### src/rtl/rename_stall_ctrl_if.sv
`default_nettype none
// ---------------------------------------------------------------------------
// rename_stall_ctrl_if : decode->rename control bundle between front end and
//                        the rename stall controller.
// Revision: 1.0
// ---------------------------------------------------------------------------
interface rename_stall_ctrl_if #(
    parameter int FL_CNT_W = 7,
    parameter int CKPT_W   = 3
);
    logic                flush_i;
    logic                bundle_valid_i;
    logic [2:0]          dest_cnt_i;
    logic [2:0]          branch_cnt_i;
    logic                backend_stall_i;
    logic [2:0]          commit_free_cnt_i;
    logic [2:0]          ckpt_release_cnt_i;
    logic [FL_CNT_W-1:0] flush_free_cnt_i;
    logic                stall_o;
    logic                fire_o;
    logic [FL_CNT_W-1:0] free_cnt_o;
    logic [CKPT_W-1:0]   ckpt_free_o;
    logic [3:0]          stall_cause_o;
    logic                overflow_o;

    modport master (
        output flush_i, bundle_valid_i, dest_cnt_i, branch_cnt_i, backend_stall_i,
               commit_free_cnt_i, ckpt_release_cnt_i, flush_free_cnt_i,
        input  stall_o, fire_o, free_cnt_o, ckpt_free_o, stall_cause_o, overflow_o
    );

    modport slave (
        input  flush_i, bundle_valid_i, dest_cnt_i, branch_cnt_i, backend_stall_i,
               commit_free_cnt_i, ckpt_release_cnt_i, flush_free_cnt_i,
        output stall_o, fire_o, free_cnt_o, ckpt_free_o, stall_cause_o, overflow_o
    );
endinterface
`default_nettype wire

### src/rtl/rename_stall_ctrl.sv
`default_nettype none
// ---------------------------------------------------------------------------
// rename_stall_ctrl : stall/fire control for the decode->rename register with
//                     free-list / checkpoint accounting and flush recovery.
// Revision: 1.0
// ---------------------------------------------------------------------------
module rename_stall_ctrl #(
    parameter int FREE_REGS      = 96,
    parameter int FL_CNT_W       = 7,
    parameter int BRANCH_CKPTS   = 4,
    parameter int CKPT_W         = 3,
    parameter int RECOVER_CYCLES = 2,
    parameter int RCV_W          = 2
) (
    input  wire                 clk,
    input  wire                 reset,
    rename_stall_ctrl_if.slave  bus
);
    typedef enum logic [0:0] {
        S_RUN     = 1'b0,
        S_RECOVER = 1'b1
    } state_t;

    localparam logic [FL_CNT_W:0] c_FREE_MAX = (FL_CNT_W+1)'(FREE_REGS);
    localparam logic [CKPT_W:0]   c_CKPT_MAX = (CKPT_W+1)'(BRANCH_CKPTS);

    state_t              r_state,    w_state_nxt;
    logic [FL_CNT_W-1:0] r_free_cnt, w_free_nxt;
    logic [CKPT_W-1:0]   r_ckpt,     w_ckpt_nxt;
    logic [RCV_W-1:0]    r_rcnt,     w_rcnt_nxt;
    logic                r_ovf,      w_ovf_nxt;

    logic                w_dest_short, w_ckpt_short, w_fire_ok, w_fire, w_stall;
    logic [3:0]          w_cause;
    logic [FL_CNT_W:0]   w_free_sum;
    logic [CKPT_W:0]     w_ckpt_sum;

    // Checks use registered counts only; same-cycle credits are not visible.
    always_comb begin
        w_dest_short = FL_CNT_W'(bus.dest_cnt_i) > r_free_cnt;
        w_ckpt_short = CKPT_W'(bus.branch_cnt_i) > r_ckpt;
        w_fire_ok    = (r_state == S_RUN) & bus.bundle_valid_i & ~bus.backend_stall_i
                       & ~w_dest_short & ~w_ckpt_short;
        w_fire       = w_fire_ok & ~bus.flush_i;
        w_stall      = (r_state == S_RECOVER) | (bus.bundle_valid_i & ~w_fire_ok);
        w_cause      = 4'b0000;
        if (r_state == S_RECOVER) begin
            w_cause = 4'b1000;
        end else if (w_stall) begin
            w_cause = {1'b0, w_ckpt_short, w_dest_short, bus.backend_stall_i};
        end
    end

    always_comb begin
        w_state_nxt = r_state;
        w_rcnt_nxt  = r_rcnt;
        w_ovf_nxt   = r_ovf;
        w_free_sum  = (FL_CNT_W+1)'(r_free_cnt) + (FL_CNT_W+1)'(bus.commit_free_cnt_i)
                      - (w_fire ? (FL_CNT_W+1)'(bus.dest_cnt_i) : '0);
        w_ckpt_sum  = (CKPT_W+1)'(r_ckpt);
        if (r_state == S_RUN) begin
            w_ckpt_sum = (CKPT_W+1)'(r_ckpt) + (CKPT_W+1)'(bus.ckpt_release_cnt_i)
                         - (w_fire ? (CKPT_W+1)'(bus.branch_cnt_i) : '0);
        end
        if (bus.flush_i) begin
            w_free_sum  = {1'b0, bus.flush_free_cnt_i};
            w_ckpt_sum  = c_CKPT_MAX;
            w_state_nxt = S_RECOVER;
            w_rcnt_nxt  = RCV_W'(RECOVER_CYCLES - 1);
        end else if (r_state == S_RECOVER) begin
            if (r_rcnt == '0) begin
                w_state_nxt = S_RUN;
            end else begin
                w_rcnt_nxt = r_rcnt - 1'b1;
            end
        end
        w_free_nxt = w_free_sum[FL_CNT_W-1:0];
        if (w_free_sum > c_FREE_MAX) begin
            w_free_nxt = c_FREE_MAX[FL_CNT_W-1:0];
            w_ovf_nxt  = 1'b1;
        end
        w_ckpt_nxt = w_ckpt_sum[CKPT_W-1:0];
        if (w_ckpt_sum > c_CKPT_MAX) begin
            w_ckpt_nxt = c_CKPT_MAX[CKPT_W-1:0];
            w_ovf_nxt  = 1'b1;
        end
    end

    always_ff @(posedge clk) begin
        if (reset) begin
            r_state    <= S_RUN;
            r_free_cnt <= FL_CNT_W'(FREE_REGS);
            r_ckpt     <= CKPT_W'(BRANCH_CKPTS);
            r_rcnt     <= '0;
            r_ovf      <= 1'b0;
        end else begin
            r_state    <= w_state_nxt;
            r_free_cnt <= w_free_nxt;
            r_ckpt     <= w_ckpt_nxt;
            r_rcnt     <= w_rcnt_nxt;
            r_ovf      <= w_ovf_nxt;
        end
    end

    assign bus.stall_o       = w_stall;
    assign bus.fire_o        = w_fire;
    assign bus.free_cnt_o    = r_free_cnt;
    assign bus.ckpt_free_o   = r_ckpt;
    assign bus.stall_cause_o = w_cause;
    assign bus.overflow_o    = r_ovf;
endmodule
`default_nettype wire
### src/flat_wrapper.sv
// flat-port wrapper written by rule: the top's interface ports become plain ports
module rename_stall_ctrl_flat 
#(
    parameter int FREE_REGS      = 96,
    parameter int FL_CNT_W       = 7,
    parameter int BRANCH_CKPTS   = 4,
    parameter int CKPT_W         = 3,
    parameter int RECOVER_CYCLES = 2,
    parameter int RCV_W          = 2
)
  (clk, reset, bus_flush_i, bus_bundle_valid_i, bus_dest_cnt_i, bus_branch_cnt_i, bus_backend_stall_i, bus_commit_free_cnt_i, bus_ckpt_release_cnt_i, bus_flush_free_cnt_i, bus_stall_o, bus_fire_o, bus_free_cnt_o, bus_ckpt_free_o, bus_stall_cause_o, bus_overflow_o);
  rename_stall_ctrl_if #(.FL_CNT_W(FL_CNT_W), .CKPT_W(CKPT_W)) bus_i ();
  input  wire clk;
  input  wire reset;
  input wire logic [$bits(bus_i.flush_i)-1:0] bus_flush_i;
  input wire logic [$bits(bus_i.bundle_valid_i)-1:0] bus_bundle_valid_i;
  input wire logic [$bits(bus_i.dest_cnt_i)-1:0] bus_dest_cnt_i;
  input wire logic [$bits(bus_i.branch_cnt_i)-1:0] bus_branch_cnt_i;
  input wire logic [$bits(bus_i.backend_stall_i)-1:0] bus_backend_stall_i;
  input wire logic [$bits(bus_i.commit_free_cnt_i)-1:0] bus_commit_free_cnt_i;
  input wire logic [$bits(bus_i.ckpt_release_cnt_i)-1:0] bus_ckpt_release_cnt_i;
  input wire logic [$bits(bus_i.flush_free_cnt_i)-1:0] bus_flush_free_cnt_i;
  output wire logic [$bits(bus_i.stall_o)-1:0] bus_stall_o;
  output wire logic [$bits(bus_i.fire_o)-1:0] bus_fire_o;
  output wire logic [$bits(bus_i.free_cnt_o)-1:0] bus_free_cnt_o;
  output wire logic [$bits(bus_i.ckpt_free_o)-1:0] bus_ckpt_free_o;
  output wire logic [$bits(bus_i.stall_cause_o)-1:0] bus_stall_cause_o;
  output wire logic [$bits(bus_i.overflow_o)-1:0] bus_overflow_o;
  assign bus_i.flush_i = bus_flush_i;
  assign bus_i.bundle_valid_i = bus_bundle_valid_i;
  assign bus_i.dest_cnt_i = bus_dest_cnt_i;
  assign bus_i.branch_cnt_i = bus_branch_cnt_i;
  assign bus_i.backend_stall_i = bus_backend_stall_i;
  assign bus_i.commit_free_cnt_i = bus_commit_free_cnt_i;
  assign bus_i.ckpt_release_cnt_i = bus_ckpt_release_cnt_i;
  assign bus_i.flush_free_cnt_i = bus_flush_free_cnt_i;
  assign bus_stall_o = bus_i.stall_o;
  assign bus_fire_o = bus_i.fire_o;
  assign bus_free_cnt_o = bus_i.free_cnt_o;
  assign bus_ckpt_free_o = bus_i.ckpt_free_o;
  assign bus_stall_cause_o = bus_i.stall_cause_o;
  assign bus_overflow_o = bus_i.overflow_o;
  rename_stall_ctrl #(.FREE_REGS(FREE_REGS), .FL_CNT_W(FL_CNT_W), .BRANCH_CKPTS(BRANCH_CKPTS), .CKPT_W(CKPT_W), .RECOVER_CYCLES(RECOVER_CYCLES), .RCV_W(RCV_W)) u_core (.clk(clk), .reset(reset), .bus(bus_i));
endmodule
### config.mk
export PLATFORM = asap7
export DESIGN_NAME = rename_stall_ctrl_flat
export DESIGN_NICKNAME = d
export VERILOG_FILES = /design/src/rtl/rename_stall_ctrl_if.sv /design/src/rtl/rename_stall_ctrl.sv /design/src/flat_wrapper.sv
export SDC_FILE = /design/constraint.sdc
export NUM_CORES = 1
export LEC_CHECK = 0
export BUFFER_PORTS_ARGS = -buffer_cell BUFx2_ASAP7_75t_R
export CORE_ASPECT_RATIO = 0.7
export CORE_MARGIN = 1
export CORE_UTILIZATION = 35
export CORNER = WC
export DETAILED_ROUTE_END_ITERATION = 12
export SLEW_MARGIN = 25
export SYNTH_ARGS = -nofsm -noshare
export SYNTH_HDL_FRONTEND = slang
export SYNTH_SLANG_ARGS = --single-unit
### constraint.sdc
# times in ps, capacitances in fF
create_clock -name clk -period 890 [get_ports clk]
set_clock_uncertainty 5 [all_clocks]
set_input_delay 0 -clock clk [delete_from_list [all_inputs] [get_ports clk]]
set_output_delay 0 -clock clk [all_outputs]
set_load 1 [all_outputs]
# Yosys cells after proc, flatten, opt, wreduce, memory -nomap -nowiden
# Cells that the tools add are included.
totals:
  reg_bits: 14
  latchBits: 0
  ramBits: 0
  romBits: 0
  in_bits: 24
  out_inout_bits: 17
  word_cells: 53
  memories: 0
op_classes:
  n_addsub: 5
  mul: 0
  n_div: 0
  magnitude_cmp: 4
  n_eq_ne: 1
  shift: 0
  mux: 15
  bitwise: 14
  n_reduce_logical: 8
op_table:
  columns: ["cell", "n"]
  rows:
  - ["4-bit 2-to-1 mux", 3]
  - ["3-bit 2-to-1 mux", 3]
  - ["7-bit by 3-bit adder with 8-bit output", 1]
  - ["8-bit by 7-bit greater-than comparator with 1-bit output (second input constant)", 1]
  - ["1-bit 2-to-1 mux", 8]
  - ["8-bit 2-to-1 mux", 1]
  - ["8-bit subtractor", 1]
  - ["3-bit by 7-bit greater-than comparator with 1-bit output", 1]
  - ["1-bit inverter", 7]
  - ["1-bit bitwise AND", 6]
  - ["2-bit OR reduction", 3]
  - ["3-bit by 3-bit adder with 4-bit output", 1]
  - ["4-bit by 3-bit greater-than comparator with 1-bit output (second input constant)", 1]
  - ["2-bit AND reduction", 2]
  - ["2-bit nonzero test", 2]
  - ["4-bit subtractor", 1]
  - ["3-bit greater-than comparator", 1]
  - ["2-bit zero test", 1]
  - ["2-bit inequality test (second input constant)", 1]
  - ["2-bit by 1-bit subtractor with 2-bit output (second input constant)", 1]
  - ["1-bit OR", 1]

# Longest topological paths before layout
logic_depth:
  ltp_word: 12
  ltp_mapped: 18

# Least setup slack after synthesis
# No wires, ideal clock.
synth_timing:
  path_kind: "reg-to-reg"
  from: "register u_core.r_free_cnt[4], in the netlist u_core.bus.free_cnt_o[4]"
  to: "register u_core.r_free_cnt[1], in the netlist u_core.bus.free_cnt_o[1]"
  setup_time_ps: 29.3
  arrival_ps: 924.8
  path_slack_ps: -69.1
  path_stages_with_launch: 19
  path_buffers: 2
  period_less_slack_ps: 959.1
  path_cell_list: "DFFHQNx1 BUFx12f INVx8 OR5x1 OA211x2 BUFx2 AND2x2 NAND2x1 FAx1 INVx1 FAx1 MAJx2 OR3x1 OA21x2 XNOR2x2 AO32x1 AND4x1 AO221x2 AND3x2"
synth_between:
  elab_chain_cells: 10
  elab_cells_between_ends: 11
synth_rtl:
  columns: ["item", "line", "rtl"]
  rows:
  - ["from (decl)", "rename_stall_ctrl.sv:28", "logic [FL_CNT_W-1:0] r_free_cnt, w_free_nxt;"]
  - ["from (signal assigned)", "rename_stall_ctrl.sv:92", "r_free_cnt <= FL_CNT_W'(FREE_REGS);"]
  - ["from (signal assigned)", "rename_stall_ctrl.sv:98", "r_free_cnt <= w_free_nxt;"]
  - ["3-bit by 7-bit greater-than comparator with 1-bit output (*)", "rename_stall_ctrl.sv:40", "w_dest_short = FL_CNT_W'(bus.dest_cnt_i) > r_free_cnt;"]
  - ["1-bit inverter (*)", "rename_stall_ctrl.sv:43", "& ~w_dest_short & ~w_ckpt_short;"]
  - ["1-bit bitwise AND (*) (2 in a row)", "rename_stall_ctrl.sv:43", null]
  - ["1-bit bitwise AND (*)", "rename_stall_ctrl.sv:44", "w_fire = w_fire_ok & ~bus.flush_i;"]
  - ["named net bus_fire_o", "flat_wrapper.sv:24", "output wire logic [$bits(bus_i.fire_o)-1:0] bus_fire_o;"]
  - ["3-bit 2-to-1 mux (*)", "rename_stall_ctrl.sv:59", "- (w_fire ? (FL_CNT_W+1)'(bus.dest_cnt_i) : '0);"]
  - ["8-bit subtractor (*)", "rename_stall_ctrl.sv:59", null]
  - ["8-bit 2-to-1 mux (*)", "rename_stall_ctrl.sv:65", "if (bus.flush_i) begin"]
  - ["8-bit by 7-bit greater-than comparator with 1-bit output", "rename_stall_ctrl.sv:78", "if (w_free_sum > c_FREE_MAX) begin"]
  - ["2-bit OR reduction (no source line)", null, null]
# Mark *: on every way through the listed nets, which the timed path passes. The rest lies on a longest branch.
# A chain may end at the register's enable or synchronous reset.

# Worst setup path in the final report
layout_timing:
  from: "register u_core.r_ckpt[1], in the netlist u_core.bus.ckpt_free_o[1]"
  to: "register u_core.r_free_cnt[3], in the netlist u_core.bus.free_cnt_o[3]"
layout_between:
  elab_chain_cells: 9
layout_rtl:
  columns: ["item", "line", "rtl"]
  rows:
  - ["from (decl)", "rename_stall_ctrl.sv:29", "logic [CKPT_W-1:0] r_ckpt, w_ckpt_nxt;"]
  - ["from (signal assigned)", "rename_stall_ctrl.sv:93", "r_ckpt <= CKPT_W'(BRANCH_CKPTS);"]
  - ["from (signal assigned)", "rename_stall_ctrl.sv:99", "r_ckpt <= w_ckpt_nxt;"]
  - ["3-bit greater-than comparator (*)", "rename_stall_ctrl.sv:41", "w_ckpt_short = CKPT_W'(bus.branch_cnt_i) > r_ckpt;"]
  - ["1-bit inverter (*)", "rename_stall_ctrl.sv:43", null]
  - ["1-bit bitwise AND (*)", "rename_stall_ctrl.sv:43", null]
  - ["1-bit bitwise AND (*)", "rename_stall_ctrl.sv:44", null]
  - ["3-bit 2-to-1 mux (*)", "rename_stall_ctrl.sv:59", null]
  - ["8-bit subtractor (*)", "rename_stall_ctrl.sv:59", null]
  - ["8-bit 2-to-1 mux (*)", "rename_stall_ctrl.sv:65", null]
  - ["8-bit by 7-bit greater-than comparator with 1-bit output", "rename_stall_ctrl.sv:78", null]
  - ["2-bit OR reduction (no source line)", null, null]
# Mark *: on every way between the ends. The rest lies on a longest branch, timed or not.

==> impl_metrics.env <==
export IMPL_outcome="finished, final reports clean"
export IMPL_syn_num_nets=228
export IMPL_clock_latency_ps=61
export IMPL_stdcell_area_sq_um=26.80
export IMPL_async_flop_share_pct=0
export IMPL_finalSetupViolCount=0
export IMPL_ys_warnings_count=1
export IMPL_fin_util_pct=43.76
export IMPL_overflow=0
export IMPL_syn2layout_area_growth_pct=21.16
export IMPL_initial_utilization_pct=36.12
export IMPL_crit_type="flop to flop"
export IMPL_vias=1867
export IMPL_critPathRequiredTime_ps=926
export IMPL_rsz0062_at_grt="false"
export IMPL_p_per_area_nw_per_um2=2454
export IMPL_max_freq_ghz=1.155
export IMPL_drt_total_wl_microns=493
export IMPL_die_area_sq_um=99.50
export IMPL_ys_seq_area_share_pct=18.46
export IMPL_period_needed_ps=865.5
export IMPL_first_iter_violations=39
export IMPL_irDropWorstVdd_mv=0.6515
export IMPL_synth_main_ff_cell="DFFHQNx1"
export IMPL_synth_cells=197
export IMPL_place_congestion=0.5621
export IMPL_cts_max_level=1
export IMPL_core_area_sq_um=61.24
export IMPL_period_share_pct=97.25
export IMPL_start_kind="flop"
export IMPL_clockRootBuffer="BUFx2"
export IMPL_drive_gt1_share_pct=42.62
export IMPL_fin_nets=277
export IMPL_io_pins=41
export IMPL_dieWidth_microns=11.50
export IMPL_cts_resized=0
export IMPL_relSlewSlack_pct=42.34
export IMPL_cts_buffers=3
export IMPL_worstPathArrival_ps=901
export IMPL_die_h_microns=8.651
export IMPL_ys_types=37
export IMPL_avgSynthCellArea_sq_um=0.1123
export IMPL_hold_depth=4
export IMPL_cap_violations=0
export IMPL_reg2reg_depth=16
export IMPL_portBuffers=40
export IMPL_n_antenna_cell=0
export IMPL_cts_sinks=14
export IMPL_critPathCaptureType="flop"
export IMPL_postPlaceCellArea_sq_um=26.21
export IMPL_power_leakage_nw=295.2
export IMPL_slew_violations=0
export IMPL_drc_errors=0
export IMPL_path_max_fanout=6
export IMPL_hold_viol_final=0
export IMPL_netlist_area_sq_um=22.12
export IMPL_rows=24
export IMPL_detail_route_antenna_nets=0
export IMPL_wl_per_cell_microns=1.688
export IMPL_track_usage_pct=6.115
export IMPL_fillCellCount=351
export IMPL_ys_seq_elements=14
export IMPL_grt_pass1_vias=1743
export IMPL_clock_path_buffers=2
export IMPL_tightest_slew_ps=184.5
export IMPL_grt_pass1_wl_microns=794
export IMPL_hpwl_microns=417.6
export IMPL_grt_max_degree=21
export IMPL_detail_route_vias_per_cell=6.394
export IMPL_dr_pass1_iters=3
export IMPL_hp_class="input pin to flop"
export IMPL_cts_tree="built"
export IMPL_clkTransAtPathRegs_ps=37
[metrics by stage]
step,setup WS (ps),total power [mW],cells,hold slack [ps],setup TNS [ps]
final,24.46,0.06577,292,7.463,0
after global routing,2.219,0.06802,292,11.79,0
after CTS,26.91,0.06582,292,10.29,0
after detailed placement,27.52,0.05905,284,32.58,0
after global placement,40.55,0.05909,284,33.65,0
after floorplan,-25.39,0.05196,197,16.10,-113.5
[metal layers]
layer | GRT usage (%) | up-vias | wire length, microns
M1 | - | 753 | -
M2 | 16.84 | 957 | 225
M3 | 9.470 | 130 | 192
M4 | 2.034 | 27 | 56
M5 | 1.678 | 0 | 18
M6 | 0 | 0 | 0
M7 | 0 | - | 0
[sequential cells by signal, indices dropped and copies added (netlist names)]
name,count
u_core.bus.overflow_o,1
u_core.r_state,1
u_core.r_rcnt,2
u_core.bus.ckpt_free_o,3
u_core.bus.free_cnt_o,7
[cells by family (layout without fill, tap and decap cells)]
| family | count (synthesis) | count (layout) | synth area share [%] |
|---|---|---|---|
| compound gates | 44 | 44 | 22.41 |
| xor+xnor | 8 | 8 | 5.801 |
| fa+ha+maj | 8 | 8 | 7.053 |
| buf+inv | 44 | 91 | 12.46 |
| flops | 14 | 14 | 18.46 |
| simple gates | 79 | 79 | 33.82 |
[final cells by class]
type | instances | area [sq um] | share of cell area [%]
Sequential cell | 14 | 4.082 | 15.23
Timing Repair Buffer | 58 | 4.228 | 15.78
Clock buffer | 3 | 0.2187 | 0.8161
Tap cell | 48 | 1.400 | 5.223
Inverter | 30 | 1.473 | 5.495
Multi-Input combinational cell | 139 | 15.40 | 57.45
[worst max-delay path: stages (launching register included)]
cell	delay (ps)
DFFHQNx1	95
OA211x2	57
OAI22x1	35
OA211x2	52
AND2x4	39
NAND2x2	18
FAx1	105
INVx1	33
FAx1	41
MAJx2	60
OR3x1	45
OA21x2	29
XNOR2x2	47
AO32x1	41
AND4x1	44
AO221x2	53
AND3x2	45
[layout by cell type, fill, tap and decap left out]
cell      count
BUFx2        61
INVx1        26
DFFHQNx1     14
NAND2x1      13
AO21x1       13
NOR2x1       12
AND3x1        9
OR3x1         9
AND4x1        8
XNOR2x2       8
OA21x2        7
FAx1          7
AOI21x1       6
OAI21x1       6
OR2x2         5
OA211x2       4
OR4x1         4
AND2x2        4
AND3x2        4
OR5x1         3
AND5x1        3
INVx2         2
AO22x1        2
AND2x4        2
INVx3         1
INVx8         1
AOI22x1       1
OAI22x1       1
NAND2x2       1
NOR3x1        1
MAJx2         1
AO32x1        1
AND4x2        1
AOI211x1      1
AO211x2       1
AO221x2       1
[path summary, 6_finish.rpt]
kind	endpoint	from	slack (ps)
worst min-delay path	u_core.r_state	reset	7
worst max-delay path	u_core.bus.free_cnt_o[3]	u_core.bus.ckpt_free_o[1]	24
worst max register to register	u_core.bus.free_cnt_o[3]	u_core.bus.ckpt_free_o[1]	24
worst min register to register	u_core.r_rcnt[1]	u_core.r_rcnt[1]	90
[cells in the mapped netlist (2+ instances only)]
library cell | count | area, sq um
AND2x2 | 5 | 0.4374
AND3x1 | 9 | 0.7873
AND3x2 | 4 | 0.4082
AND4x1 | 8 | 0.8165
AND5x1 | 3 | 0.3499
AO21x1 | 13 | 1.137
AO22x1 | 2 | 0.2624
AOI21x1 | 6 | 0.6998
BUFx2 | 12 | 0.8748
DFFHQNx1 | 14 | 4.082
FAx1 | 7 | 1.429
INVx1 | 26 | 1.137
INVx2 | 2 | 0.1166
NAND2x1 | 14 | 1.225
NOR2x1 | 12 | 1.050
OA211x2 | 4 | 0.4666
OA21x2 | 7 | 0.7144
OAI21x1 | 6 | 0.6998
OR2x2 | 5 | 0.4374
OR3x1 | 9 | 0.7873
OR4x1 | 4 | 0.4082
OR5x1 | 3 | 0.3499
XNOR2x2 | 8 | 1.283
[report_power, final]
group | switching, mW | internal (mW) | leakage, nW | total (mW)
clock | 0.00421 | 0.00271 | 2.83 | 0.00692
combinational | 0.0199 | 0.0200 | 252 | 0.0402
sequential | 0.00146 | 0.0172 | 40.4 | 0.0187
[timing repair]
action | CTS | global route
hold buffers | 5 | 0
setup buffers | 0 | 0
endpoints found under the hold margin | 8 | 0
(Power assumes the default switching activity.)
